### src/rtl/mux_4_1_rr_arbiter_pkg.sv
// Shared types, constants and the round-robin pick function for mux_4_1_rr_arbiter.
package mux_4_1_rr_arbiter_pkg;

  localparam int unsigned NumReq = 4;
  localparam int unsigned SelW = 2;
  localparam logic [SelW-1:0] ResetLast = 2'd3;

  typedef enum logic {
    StIdle  = 1'b0,
    StGrant = 1'b1
  } arb_state_e;

  // First set bit scanning last+1, last+2, last+3, last (mod 4); returns last if req is zero.
  function automatic logic [SelW-1:0] rr_pick(input logic [NumReq-1:0] req,
                                              input logic [SelW-1:0] last);
    logic [SelW-1:0] idx;
    rr_pick = last;
    for (int k = NumReq; k >= 1; k--) begin
      idx = last + SelW'(k);
      if (req[idx]) rr_pick = idx;
    end
  endfunction

endpackage

### src/rtl/mux_4_1.sv
// Single-bit 4:1 multiplexer used as one slice of the shared selection datapath.
module mux_4_1 (
  output logic       z,
  input  logic [3:0] i,
  input  logic [1:0] s
);

  assign z = i[s];

endmodule

### src/rtl/mux_4_1_rr_arbiter.sv
// Round-robin arbiter sharing a W-bit 4:1 mux between 4 requesters, registered output.
// Optional grant hold limit is enabled by defining MUX_ARB_HOLD_LIMIT_EN.
module mux_4_1_rr_arbiter
  import mux_4_1_rr_arbiter_pkg::*;
#(
  parameter int unsigned W        = 8,
  parameter int unsigned MAX_HOLD = 4
) (
  input  logic              clk,
  input  logic              rst,
  input  logic [3:0]        req,
  input  logic [4*W-1:0]    din,
  output logic [3:0]        gnt,
  output logic [1:0]        sel,
  output logic              busy,
  output logic [W-1:0]      dout,
  output logic              dout_vld
);

  if (MAX_HOLD < 2) begin : g_bad_max_hold
    $error("MAX_HOLD must be at least 2");
  end

  arb_state_e      state_q, state_d;
  logic [3:0]      gnt_q, gnt_d;
  logic [SelW-1:0] sel_q, sel_d;
  logic [SelW-1:0] last_q, last_d;
  logic [W-1:0]    dout_q, dout_d;
  logic            vld_q;
  logic            new_grant;
  logic [SelW-1:0] winner;
  logic [W-1:0]    mux_z;

`ifdef MUX_ARB_HOLD_LIMIT_EN
  localparam int unsigned HoldW = $clog2(MAX_HOLD);
  localparam logic [HoldW-1:0] HoldMax = HoldW'(MAX_HOLD - 1);
  logic [HoldW-1:0] hold_cnt_q, hold_cnt_d;
`endif

  always_comb begin
    state_d   = state_q;
    gnt_d     = gnt_q;
    sel_d     = sel_q;
    last_d    = last_q;
    new_grant = 1'b0;
    winner    = last_q;
    unique case (state_q)
      StIdle: begin
        if (|req) begin
          new_grant = 1'b1;
          winner    = rr_pick(req, last_q);
        end
      end
      StGrant: begin
        if (!req[sel_q]) begin
          if (|req) begin
            new_grant = 1'b1;
            winner    = rr_pick(req, last_q);
          end else begin
            state_d = StIdle;
            gnt_d   = '0;
          end
        end
`ifdef MUX_ARB_HOLD_LIMIT_EN
        // Forced hand-over excludes the current owner from the scan.
        else if (hold_cnt_q == HoldMax && |(req & ~gnt_q)) begin
          new_grant = 1'b1;
          winner    = rr_pick(req & ~gnt_q, last_q);
        end
`endif
      end
      default: begin
        state_d = StIdle;
        gnt_d   = '0;
      end
    endcase
    if (new_grant) begin
      state_d = StGrant;
      gnt_d   = 4'(1) << winner;
      sel_d   = winner;
      last_d  = winner;
    end
  end

`ifdef MUX_ARB_HOLD_LIMIT_EN
  always_comb begin
    hold_cnt_d = hold_cnt_q;
    if (new_grant) begin
      hold_cnt_d = '0;
    end else if (state_q == StGrant && hold_cnt_q != HoldMax) begin
      hold_cnt_d = hold_cnt_q + 1'b1;
    end
  end

  always_ff @(posedge clk or posedge rst) begin
    if (rst) begin
      hold_cnt_q <= '0;
    end else begin
      hold_cnt_q <= hold_cnt_d;
    end
  end
`endif

  for (genvar b = 0; b < W; b++) begin : g_mux
    logic [3:0] col;
    assign col = {din[3*W+b], din[2*W+b], din[W+b], din[b]};
    mux_4_1 u_mux (
      .z (mux_z[b]),
      .i (col),
      .s (sel_q)
    );
  end

  assign busy   = (state_q == StGrant);
  assign dout_d = busy ? mux_z : '0;

  always_ff @(posedge clk or posedge rst) begin
    if (rst) begin
      state_q <= StIdle;
      gnt_q   <= '0;
      sel_q   <= '0;
      last_q  <= ResetLast;
      dout_q  <= '0;
      vld_q   <= 1'b0;
    end else begin
      state_q <= state_d;
      gnt_q   <= gnt_d;
      sel_q   <= sel_d;
      last_q  <= last_d;
      dout_q  <= dout_d;
      vld_q   <= busy;
    end
  end

  assign gnt      = gnt_q;
  assign sel      = sel_q;
  assign dout     = dout_q;
  assign dout_vld = vld_q;

endmodule

### config.mk
export PLATFORM = ihp-sg13g2
export DESIGN_NAME = mux_4_1_rr_arbiter
export DESIGN_NICKNAME = d
export VERILOG_FILES = /design/src/rtl/mux_4_1_rr_arbiter_pkg.sv /design/src/rtl/mux_4_1.sv /design/src/rtl/mux_4_1_rr_arbiter.sv
export SDC_FILE = /design/constraint.sdc
export NUM_CORES = 1
export LEC_CHECK = 0
export ABC_AREA = 1
export BUFFER_PORTS_ARGS = -buffer_cell sg13g2_buf_2
export CAP_MARGIN = 20
export CELL_PAD_IN_SITES_DETAIL_PLACEMENT = 1
export CELL_PAD_IN_SITES_GLOBAL_PLACEMENT = 1
export CORE_MARGIN = 20
export CORE_UTILIZATION = 39
export DETAILED_ROUTE_END_ITERATION = 7
export PLACE_DENSITY = 0.95
export SYNTH_ARGS = -nofsm -noshare
export SYNTH_HDL_FRONTEND = slang
export SYNTH_SLANG_ARGS = --single-unit
export TNS_END_PERCENT = 5
### constraint.sdc
create_clock -name clk -period 2.9 [get_ports clk]
set_clock_uncertainty 0.1 [all_clocks]
set_input_delay 0.435 -clock clk [delete_from_list [all_inputs] [get_ports clk]]
set_output_delay 0.435 -clock clk [all_outputs]
set_load 0.01 [all_outputs]
### ihp-sg13g2_excerpts/config.mk
# From ihp-sg13g2/config.mk (excerpt)
# The design's config.mk overrides what is set with ?=.
export DONT_USE_CELLS += \
sg13g2_lgcp_1 \
sg13g2_sighold \
sg13g2_slgcp_1 \
sg13g2_dfrbp_2
export IO_PLACER_V ?= Metal2
export IO_PLACER_H ?= Metal3
export MIN_ROUTING_LAYER    ?= Metal2
export MAX_ROUTING_LAYER    ?= Metal5
### ihp-sg13g2_excerpts/tech.lef
# From ihp-sg13g2/lef/sg13g2_tech.lef (excerpt)
LAYER Metal1
  TYPE ROUTING ;
  DIRECTION HORIZONTAL ;
  PITCH 0.42 ;
  WIDTH 0.16 ;
END Metal1
LAYER Metal2
  TYPE ROUTING ;
  DIRECTION VERTICAL ;
  PITCH 0.48 ;
  WIDTH 0.20 ;
END Metal2
LAYER Metal3
  TYPE ROUTING ;
  DIRECTION HORIZONTAL ;
  PITCH 0.42 ;
  WIDTH 0.20 ;
END Metal3
LAYER Metal4
  TYPE ROUTING ;
  DIRECTION VERTICAL ;
  PITCH 0.48 ;
  WIDTH 0.20 ;
END Metal4
LAYER Metal5
  TYPE ROUTING ;
  DIRECTION HORIZONTAL ;
  PITCH 0.42 ;
  WIDTH 0.20 ;
END Metal5
# From ihp-sg13g2/lef/sg13g2_stdcell.lef (excerpt)
SITE CoreSite
  CLASS CORE ;
  SIZE 0.48 BY 3.78 ;
END CoreSite
### ihp-sg13g2_excerpts/setRC.tcl
# From ihp-sg13g2/setRC.tcl (excerpt)
# Resistance in kohm and capacitance in pF, per um of wire. Final timing uses extracted values instead.
set_layer_rc -layer Metal2 -resistance 2.53519E-03 -capacitance 1.69121E-04
set_layer_rc -layer Metal3 -resistance 1.54329E-03 -capacitance 1.82832E-04
set_layer_rc -layer Metal4 -resistance 6.31424E-04 -capacitance 1.66454E-04
set_layer_rc -layer Metal5 -resistance 6.84051E-04 -capacitance 8.57431E-05
set_wire_rc -signal -resistance 2.07259E-03 -capacitance 1.73072E-04
set_wire_rc -clock -resistance 2.48603E-03 -capacitance 1.44812E-04
### ihp-sg13g2_excerpts/cells.lib
/* Parts of the Liberty data used for synthesis and timing (excerpt, values as in the source).
   Cells: for some kinds of gate, the type with the most instances after synthesis of the first run.
   It also covers part of the worst setup path after layout of the first run. Some of that path's
   arcs have their delay table, in full. Further tables are examples, with their first few index
   points only. Everything else is left out. */
/* ihp-sg13g2/lib/sg13g2_stdcell_typ_1p20V_25C.lib */
library (sg13g2_stdcell_typ_1p20V_25C) {
  delay_model : table_lookup;
  capacitive_load_unit (1,pf);
  leakage_power_unit : "1pW";
  time_unit : "1ns";
  voltage_unit : "1V";
  nom_temperature : 25;
  nom_voltage : 1.2;
  operating_conditions (sg13g2_stdcell_typ_1p20V_25C) {
    process : 1;
    temperature : 25;
    voltage : 1.2;
  }
  lu_table_template (TIMING_DELAY_7x7ds1) {
    variable_1 : input_net_transition;
    variable_2 : total_output_net_capacitance;
  }
  power_lut_template (passive_POWER_7x1ds1) {
    variable_1 : input_transition_time;
  }
  cell (sg13g2_a21oi_1) {
    area : 9.072;
    cell_leakage_power : 114.477;
    pin (Y) {
      direction : "output";
      function : "!((A1*A2)+B1)";
    }
    pin (A1) {
      direction : "input";
      capacitance : 0.00301392;
      rise_capacitance : 0.00298592;
      fall_capacitance : 0.00304192;
    }
    pin (A2) {
      direction : "input";
      capacitance : 0.00304949;
      rise_capacitance : 0.00309582;
      fall_capacitance : 0.00300316;
    }
    pin (B1) {
      direction : "input";
      capacitance : 0.00287829;
      rise_capacitance : 0.0029488;
      fall_capacitance : 0.00280779;
    }
  }
  cell (sg13g2_dfrbpq_1) {
    area : 48.9888;
    cell_leakage_power : 510.516;
    pin (Q) {
      direction : "output";
      function : "IQ";
    }
    pin (CLK) {
      direction : "input";
      capacitance : 0.00276968;
      rise_capacitance : 0.00296935;
      fall_capacitance : 0.00253673;
      internal_power () {
        rise_power (passive_POWER_7x1ds1) {
          index_1 ("0.0186, 0.0966");
          values ( \
            "0.0110468, 0.0106605" \
          );
        }
      }
    }
    pin (D) {
      direction : "input";
      capacitance : 0.00141962;
      rise_capacitance : 0.00140953;
      fall_capacitance : 0.00142972;
    }
    pin (RESET_B) {
      direction : "input";
      capacitance : 0.00508666;
      rise_capacitance : 0.00509659;
      fall_capacitance : 0.00507838;
    }
    ff (IQ,IQN) {
      clear : "RESET_B'";
      clocked_on : "CLK";
      next_state : "D";
    }
  }
  cell (sg13g2_nand2_1) {
    area : 7.2576;
    cell_leakage_power : 81.2456;
    pin (Y) {
      direction : "output";
      function : "!(A*B)";
    }
    pin (A) {
      direction : "input";
      capacitance : 0.00288593;
      rise_capacitance : 0.00292764;
      fall_capacitance : 0.00284422;
    }
    pin (B) {
      direction : "input";
      capacitance : 0.00297812;
      rise_capacitance : 0.00309603;
      fall_capacitance : 0.0028602;
    }
  }
  cell (sg13g2_nand2_2) {
    area : 10.8864;
    pin (Y) {
      direction : "output";
      function : "!(A*B)";
      timing () {
        related_pin : "A";
        timing_sense : negative_unate;
        timing_type : combinational;
        cell_fall (TIMING_DELAY_7x7ds1) {
          index_1 ("0.0186, 0.0966, 0.174, 0.3294, 0.6408, 1.263, 2.5074");
          index_2 ("0.001, 0.0468, 0.078, 0.1296, 0.216, 0.36, 0.6");
          values ( \
            "0.027759, 0.128487, 0.194985, 0.3049, 0.488909, 0.795165, 1.30555", \
            "0.0486642, 0.169885, 0.237191, 0.347275, 0.531201, 0.837848, 1.34838", \
            "0.0604594, 0.205843, 0.277278, 0.388975, 0.572965, 0.879277, 1.39052", \
            "0.0763355, 0.262417, 0.345925, 0.467489, 0.655471, 0.962134, 1.4726", \
            "0.099341, 0.346731, 0.452737, 0.598365, 0.809961, 1.12933, 1.64114", \
            "0.131764, 0.467953, 0.607116, 0.796369, 1.05556, 1.42464, 1.97195", \
            "0.178595, 0.631576, 0.82412, 1.07624, 1.41814, 1.88283, 2.53313" \
          );
        }
      }
    }
    pin (A) {
      direction : "input";
      capacitance : 0.00559162;
      rise_capacitance : 0.00568422;
      fall_capacitance : 0.00549903;
    }
    pin (B) {
      direction : "input";
      capacitance : 0.00571313;
      rise_capacitance : 0.00595231;
      fall_capacitance : 0.00547395;
    }
  }
  cell (sg13g2_nor2_2) {
    area : 10.8864;
    pin (Y) {
      direction : "output";
      function : "!(A+B)";
      timing () {
        related_pin : "B";
        timing_sense : negative_unate;
        timing_type : combinational;
        cell_fall (TIMING_DELAY_7x7ds1) {
          index_1 ("0.0186, 0.0966, 0.174, 0.3294, 0.6408, 1.263, 2.5074");
          index_2 ("0.001, 0.0234, 0.039, 0.0648, 0.108, 0.18, 0.3");
          values ( \
            "0.0197571, 0.0476104, 0.0650549, 0.0937577, 0.141823, 0.221673, 0.354802", \
            "0.0386333, 0.0870498, 0.10944, 0.141944, 0.191559, 0.271936, 0.405015", \
            "0.0485818, 0.112864, 0.141504, 0.180362, 0.23623, 0.320312, 0.454285", \
            "0.060578, 0.150354, 0.188545, 0.239802, 0.308881, 0.40617, 0.549165", \
            "0.0757694, 0.202549, 0.257308, 0.327136, 0.420615, 0.5438, 0.714947", \
            "0.0931214, 0.270547, 0.349765, 0.451501, 0.580804, 0.751288, 0.973879", \
            "0.108972, 0.352664, 0.46555, 0.612956, 0.803258, 1.04346, 1.35258" \
          );
        }
      }
    }
    pin (A) {
      direction : "input";
      capacitance : 0.00580332;
      rise_capacitance : 0.0057576;
      fall_capacitance : 0.00584904;
    }
    pin (B) {
      direction : "input";
      capacitance : 0.00560432;
      rise_capacitance : 0.00575112;
      fall_capacitance : 0.00545751;
    }
  }
}
### The excerpt's cells in the synthesized netlist of the first run

Cells by type:

| cell | number | total area (µm²) |
|---|---|---|
| nand2_1 | 30 | 217.7 |
| a21oi_1 | 20 | 181.4 |
| dfrbpq_1 | 18 | 881.8 |
| nand2_2 | 9 | 98.0 |
| nor2_2 | 4 | 43.5 |
| types not in the excerpt (14) | 78 | 693.1 |
| total | 159 | 2115.6 |

### Cell delays on the worst setup path of the routed design of the first run

Extracted parasitics: loads include the wires, and delays are computed at the effective capacitance, not at the whole load.

| start of the path | value |
|---|---|
| path kind | reg-to-reg |
| clock arrival at the launching flip-flop | 0.1834 ns |

Arcs:

| cell | arc | edge in and out | input wire delay (ns) | slew at the input (ns) | load capacitance (pF) | cell delay (ns) | output arrival (ns) |
|---|---|---|---|---|---|---|---|
| dfrbpq_1 | CLK->Q | rise->rise | 0.0000 | 0.0382 | 0.0138 | 0.2031 | 0.3864 |
| buf_1 | A->X | rise->rise | 0.0001 | 0.0645 | 0.0492 | 0.2070 | 0.5935 |
| nand2_2 | A->Y | rise->fall | 0.0005 | 0.2050 | 0.0098 | 0.0930 | 0.6870 |
| inv_2 | A->Y | fall->rise | 0.0001 | 0.0684 | 0.0082 | 0.0410 | 0.7281 |
| nor2_2 | B->Y | rise->fall | 0.0001 | 0.0322 | 0.0132 | 0.0401 | 0.7684 |
| nand2_1 | A->Y | fall->rise | 0.0001 | 0.0391 | 0.0097 | 0.0552 | 0.8236 |
| inv_1 | A->Y | rise->fall | 0.0001 | 0.0560 | 0.0033 | 0.0360 | 0.8597 |
| a21oi_1 | B1->Y | fall->rise | 0.0000 | 0.0234 | 0.0092 | 0.0953 | 0.9550 |
| nand3_1 | A->Y | rise->fall | 0.0001 | 0.1045 | 0.0060 | 0.1044 | 1.0595 |
| nand2_2 | B->Y | fall->rise | 0.0000 | 0.0836 | 0.0167 | 0.0726 | 1.1322 |
| nand3_1 | A->Y | rise->fall | 0.0001 | 0.0560 | 0.0055 | 0.0848 | 1.2171 |
| nand2_1 | A->Y | fall->rise | 0.0001 | 0.0737 | 0.0035 | 0.0466 | 1.2638 |

| end of the path | value |
|---|---|
| data arrival time | 1.2638 ns |
| data required time | 2.8657 ns |
| path slack | 1.6019 ns |

==> results.txt, run 1 <==
----------------------------------------------------
[Run status]
  Run status ... finished, final reports clean

[Clocking]
  Insertion delay to the later sink of the worst-skew pair ... between 0.15 and 0.2 ns
  Number of sinks handled by clock tree synthesis ... 18
  Quantity of gates resized following cts ... 0
  TritonCTS buffer count ... 5
  Clk root buf ... buf_4
  TritonCTS clock tree ... built
  Clock buffer depth ... 2
  Post-CTS setup buffers ... 0
  Number of levels in the clock H-tree ... 2
  Clock transition at path regs ... 0.04 ns
  Count of hold buffers inserted by post-cts repair ... 0

[Pwr]
  P_int ... 767.9 uW
  Share of power burned in combinational logic ... a little under half
  Switching power ... between 400 and 500 uW
  Pleak ... approximately 0.13 uW
  Relative contribution of sequential cells to total power ... about 44%
  Highest ir drop seen on vdd ... between 4 and 5 mV
  Clock group share of total power ... between 10% and 20%
  Pwr Density ... between 400 and 500 mW/mm^2
  Switching part of the total ... about 36%

[Critical path]
  Stage delay of the slowest cell on the critical path ... between 0.2 and 0.25 ns
  Highest net fanout along the worst path ... 8
  Slowest library cell on the worst path ... buf_1
  Critical path cell sequence ... buf_1, nand2_2, inv_2, nor2_2, nand2_1, inv_1, a21oi_1, nand3_1, nand2_2, nand3_1, nand2_1
  Data required time at the worst endpoint ... between 2 and 3 ns
  Kind of start point of the critical path ... register
  Worst setup path category ... register to register
  Worst Setup End Kind ... register
  Crit path arrival time ... ~1.3 ns

[STA]
  Crit path time final ... between 1 and 1.5 ns
  RSZ-0062 raised after global routing ... false
  Setup-failing EPs final ... 0
  Hold Violations, Final ... 0
  Pins over their fanout limit ... 0
  Post-route clock period utilization ... 44.76%
  Top achievable clock speed ... slightly below 800 MHz
  Worst-Margin Slew ... between 0.2 and 0.25 ns
  Final max-slew violation count ... 0
  Final total negative setup slack ... 0 ns
  Normalized max-slew margin ... 91.15%

[Final layout]
  Ant. Diodes ... 0
  Share of post-route cells with drive strength above 1 ... approximately 33%
  Finished Cell Area ... ~0.0027 sq mm
  Final nets ... about 260
  Commonest non-fill, non-tap cells in the layout ... buf_2, nand2_1, inv_1, a21oi_1, dfrbpq_1
  Signed area change from the synthesized netlist to the final layout ... 26.16%
  Most frequent standard cell in the layout excluding fill and tap cells ... buf_2

[Global route]
  Overall fraction of global-route tracks in use ... 5.904%
  Gr ovfl total ... 0
  Number of antenna violations at the first check in global routing ... 0
  Largest net degree at the start of global routing ... 9
  Global-route wire length before repair ... between 8000 and 9000 um
  Metal2 Resource Use GR ... about 15%
  Grt Metal3 use ... 8.979%
  Metal4 Use GR ... 0%
  Number of global-route vias before repair ... 1258
  Most Used Layer, Global Route ... Metal2

[Detailed routing]
  Total number of vias ... 1200
  First-pass iteration count of the detailed router ... 4
  Number of DRC violations after detailed routing ... 0
  Number of DRC markers after the initial detailed-route iteration ... between 50 and 60
  WL/cell ... about 23 um
  Avg Vias per Cell ... 5.333
  Number of nets with antenna violations after detailed routing ... 0
  Aggregate routed wire length ... about 5200 um

[Yosys]
  Largest cells by area after synthesis ... dfrbpq_1, nand2_1, a21oi_1, nand3_1, nand2b_1
  Post-synth top area share ... between 40% and 50%
  Total of flip-flops plus latches after synthesis ... 18
  Count of different cell masters after synthesis ... 19
  Proportion of synthesized chip area in sequential cells ... between 40% and 50%
  Post-synthesis net count ... about 200
  Warning count from the yosys run ... 1
  Number of cells produced by synthesis ... 159
  Synthesized cell area ... about 0.0021 sq mm
  Average cell area after synthesis ... 13.31 sq um
  Dominant cell type by area after synthesis ... dfrbpq_1

[Placement]
  Detail Placement HPWL ... ~4400 um
  Buffers on Ports ... 53
  Last weighted congestion value of the routability-driven placer ... 0.5802
  Placement-stage cell area ... ~0.0026 sq mm

[Die]
  Top-level port count ... between 50 and 60
  Area enclosed by the die boundary ... between 0.01 and 0.015 sq mm
  Tapcell Cnt ... 0
  Starting density of the core ... between 40 and 50%
  Cell Rows ... 18
  Die outline width ... 113.7 um
  Chip Height ... 113.7 um
  Placeable Area ... ~0.005 sq mm

[Min path]
  Worst min path class ... register to register

[Job]
  Number of max-cap violations ... 0

----------------------------------------------------
## power groups by stage
stage / clock, uW / sequential, uW / combinational, uW
floorplan: 0 / 537 / 391
global placement: 0 / 528 / 538
detailed placement: 0 / 528 / 553
CTS: 124 / 525 / 556
global route: 134 / 533 / 628
finish: 121 / 524 / 553
## cells in the mapped netlist (all sizes together)
| cell type | n |
|---|---|
| nand3 | 17 |
| o21ai | 10 |
| nand2b | 17 |
| xnor2 | 1 |
| buf | 5 |
| a21oi | 20 |
| nor2b | 1 |
| xor2 | 1 |
| inv | 21 |
| nand4 | 1 |
| dfrbpq | 18 |
| nand2 | 39 |
| nor2 | 8 |
## cells by family after synthesis
kind of cell / share of synthesized area, %
AND/OR/NAND/NOR: 34.13
flip-flops: 41.68
XOR/XNOR: 1.372
AO/OA/AOI/OAI: 12.86
buffers and inverters: 9.949
## worst max-delay path: cells and delay by family, from the launching register on
| kind | cells | cell delay [ns] |
|---|---|---|
| DFF | 1 | 0.20 |
| AOI/OAI and AO/OA | 1 | 0.10 |
| and+or+nand+nor | 7 | 0.49 |
| buffers and inverters | 3 | 0.29 |
## routing by layer
metal | routed length [um] | vias to the layer above
Metal1 | - | 654
Metal3 | 2227 | 13
Metal5 | 0 | -
Metal2 | 2918 | 533
Metal4 | 62 | 0
## sequential cells by signal, summed over array words and instances, names as in the netlist
name,count
sel,2
last_q,2
dout,8
dout_vld,1
gnt,4
busy,1
## path summary, 6_finish.rpt
| kind | from | end | slack, ns | cells past startpoint |
|---|---|---|---|---|
| hold / removal | busy | dout_vld | 0.20 | 0 |
| min in group asynchronous | rst | dout_vld | 0.46 | 2 |
| setup / recovery | last_q[0] | gnt[2] | 1.60 | 11 |
| max in group asynchronous | rst | dout[4] | 1.68 | 5 |
| setup reg to reg | last_q[0] | gnt[2] | 1.60 | 11 |
| hold reg to reg | busy | dout_vld | 0.20 | 0 |
## through the flow
stage                     util [%]  instances  worst slack (ns)  power (uW)  hold slack [ns]
after floorplan                  -        159             1.676       928.5           0.1655
after global placement       51.74        218             1.511        1066           0.1860
after detailed placement     51.74        218             1.471        1081           0.1873
after CTS                    53.41        225             1.573        1206           0.1993
after global routing         53.41        225             1.441        1295           0.2167
final                        53.41        225             1.602        1198           0.1963
## cell type report
cell class / instances / area [sq um]
Inverter: 21 / 119.8
Fill cell: 403 / 2328
Clock inverter: 2 / 10.89
Clock buffer: 5 / 72.58
Timing Repair Buffer: 64 / 560.7
Multi-Input combinational cell: 115 / 1023
Sequential cell: 18 / 881.8
(Power assumes the default switching activity.)
==> run 2: changes to the inputs <==
--- a/config.mk
+++ b/config.mk
@@ -5,15 +5,15 @@
 export SDC_FILE = /design/constraint.sdc
 export NUM_CORES = 1
 export LEC_CHECK = 0
-export ABC_AREA = 1
+export ABC_AREA = 0
 export BUFFER_PORTS_ARGS = -buffer_cell sg13g2_buf_2
 export CAP_MARGIN = 20
 export CELL_PAD_IN_SITES_DETAIL_PLACEMENT = 1
 export CELL_PAD_IN_SITES_GLOBAL_PLACEMENT = 1
 export CORE_MARGIN = 20
-export CORE_UTILIZATION = 39
+export CORE_UTILIZATION = 37
 export DETAILED_ROUTE_END_ITERATION = 7
-export PLACE_DENSITY = 0.95
+export PLACE_DENSITY = 0.92
 export SYNTH_ARGS = -nofsm -noshare
 export SYNTH_HDL_FRONTEND = slang
 export SYNTH_SLANG_ARGS = --single-unit
==> constraint.sdc (replaced) <==
create_clock -name clk -period 1.2 [get_ports clk]
set_clock_uncertainty 0.1 [all_clocks]
set_input_delay 0.18 -clock clk [delete_from_list [all_inputs] [get_ports clk]]
set_output_delay 0.18 -clock clk [all_outputs]
set_load 0.01 [all_outputs]
==> run 2 against run 1 <==
The flow now finishes with violations (setup timing). Die area fell by 5.3%. Clock power increased to 2.5 times the previous value. Maximum frequency increased by 3.2%. Highest routed layer unchanged.
==> results.txt, run 2 <==
----------------------------------------------------
[Yosys]
  Dominant cell type by area after synthesis ... dfrbpq_1
  Synthesized cell area ... 0.001843 sq mm
  Warning count from the yosys run ... 1
  Post-synthesis net count ... roughly 130
  Most instantiated cells after synthesis ... dfrbpq_1, and2_1, nand2_1
  Proportion of synthesized chip area in sequential cells ... 47.84%
  Total of flip-flops plus latches after synthesis ... 18
  Commonest register cell after synthesis ... dfrbpq_1
  Largest cells by area after synthesis ... dfrbpq_1, mux4_1, and2_1, o21ai_1, nand2_1
  Average cell area after synthesis ... slightly above 20 sq um
  Count of different cell masters after synthesis ... 23
  Top-count cell post-synth ... dfrbpq_1
  Number of cells produced by synthesis ... 91
  Post-synth top area share ... between 40% and 50%

[Critical path]
  Data required time at the worst endpoint ... about 1.1 ns
  Top cell by count, worst path ... o21ai_1
  Highest net fanout along the worst path ... 4
  Stage delay of the slowest cell on the critical path ... 0.20 ns
  Crit path arrival time ... roughly 1.2 ns
  Category of cells accounting for the largest share of critical-path delay ... compound AO/OA/AOI/OAI gates
  Kind of start point of the critical path ... register
  Worst Setup End Kind ... register
  Number of buffer and inverter stages on the critical path ... 0
  Slowest library cell on the worst path ... dfrbpq_2
  Worst setup path category ... register to register
  Critical path cell sequence ... mux2_2, a22oi_1, and3_1, o21ai_1, o21ai_1

[Die]
  Chip Height ... 110.6 um
  Starting density of the core ... between 40% and 50%
  Die outline width ... approximately 110 um
  Placeable Area ... ~0.0045 sq mm
  Cell Rows ... 17
  Area enclosed by the die boundary ... around 0.012 sq mm
  Tapcell Cnt ... 0
  Top-level port count ... 54

[Placement]
  Buffers on Ports ... 53
  Worst setup slack after placement ... -0.03116 ns
  Placement-stage cell area ... around 0.0023 sq mm
  Detail Placement HPWL ... between 4000 and 5000 um
  Last weighted congestion value of the routability-driven placer ... around 0.56

[Global route]
  Largest net degree at the start of global routing ... 9
  Gr ovfl total ... 0
  Global-route wire length before repair ... around 7600 um
  Number of global-route vias before repair ... a little over 1000
  Overall fraction of global-route tracks in use ... under 10%
  Number of antenna violations at the first check in global routing ... 0

[STA]
  Minimum hold slack ... 0.1448 ns
  Hold Violations, Final ... 0
  Top achievable clock speed ... around 790 MHz
  Setup-failing EPs final ... 5
  RSZ-0062 raised after global routing ... true
  PnR worst setup slack ... -0.05810 ns
  Final max-slew violation count ... 0
  Post-route clock period utilization ... 104.8%
  Pins over their fanout limit ... 0
  Worst-Margin Slew ... between 0.2 and 0.25 ns
  Normalized max-slew margin ... between 90% and 100%
  Crit path time final ... roughly 1.3 ns

[Pwr]
  Total design power ... 2675 uW
  Pwr Density ... approximately 1100 mW/mm^2
  Highest ir drop seen on vdd ... approximately 5 mV
  Pleak ... approximately 0.12 uW

[Final layout]
  Share of post-route cells with drive strength above 1 ... about two fifths
  Commonest non-fill, non-tap cells in the layout ... buf_2, dfrbpq_1, buf_1, and2_1, nand2_1
  Core occupancy in the finished layout ... 54.63%
  Most frequent standard cell in the layout excluding fill and tap cells ... buf_2
  Final nets ... 200
  Finished Cell Area ... between 0.002 and 0.0025 sq mm
  Ant. Diodes ... 0
  Signed area change from the synthesized netlist to the final layout ... 33.46%
  Flip-flop count of the largest register, all copies and words added ... 8

[Detailed routing]
  Aggregate routed wire length ... slightly above 5000 um
  Number of DRC violations after detailed routing ... 0
  Number of DRC markers after the initial detailed-route iteration ... 47
  First-pass iteration count of the detailed router ... 4
  Avg Vias per Cell ... around 5.9
  Total number of vias ... 954
  Number of nets with antenna violations after detailed routing ... 0
  WL/cell ... between 30 and 40 um

[Run status]
  Violated checks ... setup timing
  Run status ... finished with violations

[Clocking]
  Clock transition at path regs ... about 0.040 ns
  Insertion delay to the later sink of the worst-skew pair ... ~0.19 ns
  TritonCTS clock tree ... built
  Clock buffer depth ... 2
  Clk root buf ... buf_4
  TritonCTS buffer count ... 5
  Number of levels in the clock H-tree ... 2
  Number of sinks handled by clock tree synthesis ... 18

[Min path]
  Worst min path class ... primary input to asynchronous set/reset pin

[Job]
  Number of max-cap violations ... 0

----------------------------------------------------
## run 2: cell type report
class	count	area (sq um)
Fill cell	319	2043
Timing Repair Buffer	68	591.5
Clock inverter	2	10.89
Inverter	3	18.14
Sequential cell	18	883.6
Multi-Input combinational cell	66	876.4
Clock buffer	6	79.83
## run 2: per-layer routing
layer   share of wire [%]  wire [um]  track usage [%]  vias up
Metal5                  0          0                0        -
Metal4                1.6         81           0.2348        0
Metal3                 36       1861            7.940        8
Metal2                 62       3209            16.28      451
Metal1                  -          -                -      495
## run 2: what timing repair did
| item | 4_1_cts | 5_1_grt |
|---|---|---|
| pin swaps | 5 | 4 |
| resized for setup | 0 | 0 |
| hold buffers | 0 | 0 |
| setup endpoints to repair | 4 | 7 |
| setup buffers | 4 | 1 |
| endpoints found under the hold margin | 0 | 0 |
## run 2: where the power goes
group	total (uW)	internal [uW]	switching, uW
clock network	308	167	140
logic	1120	624	498
registers	1250	1150	94.3
## run 2: worst paths after layout
kind                             start   endpoint  slack [ns]  cells past startpoint
worst min-delay path               rst     gnt[3]        0.14                      2
max in group asynchronous          rst  last_q[1]        0.55                      3
worst min register to register  gnt[0]     gnt[0]        0.21                      2
worst max register to register  sel[1]     gnt[2]       -0.06                      5
worst max-delay path            sel[1]     gnt[2]       -0.06                      5
min in group clk                req[0]       busy        0.21                      2
## run 2: cells by family (layout without fill, tap and decap cells)
kind of cell    Yosys count  count (layout)  share of synthesized area (%)
buf+inv                   7              79                          4.626
flops                    18              18                          47.84
compound gates           18              18                          9.740
simple gates             37              37                          18.01
mux                      11              11                          19.78
## run 2: metrics by stage
stage / std cells / setup TNS [ns]
2_1_floorplan: 91 / -0.09898
4_1_cts: 162 / -0.09154
5_1_grt: 163 / -0.6128
6_report: 163 / -0.1494
3_5_place_dp: 150 / -0.1049
3_3_place_gp: 150 / 0
## run 2: worst reg2reg max path, stage delays in order (launching register included)
cell and delay [ns]:
dfrbpq_2 0.20, mux2_2 0.19, a22oi_1 0.17, and3_1 0.17, o21ai_1 0.11, o21ai_1 0.16
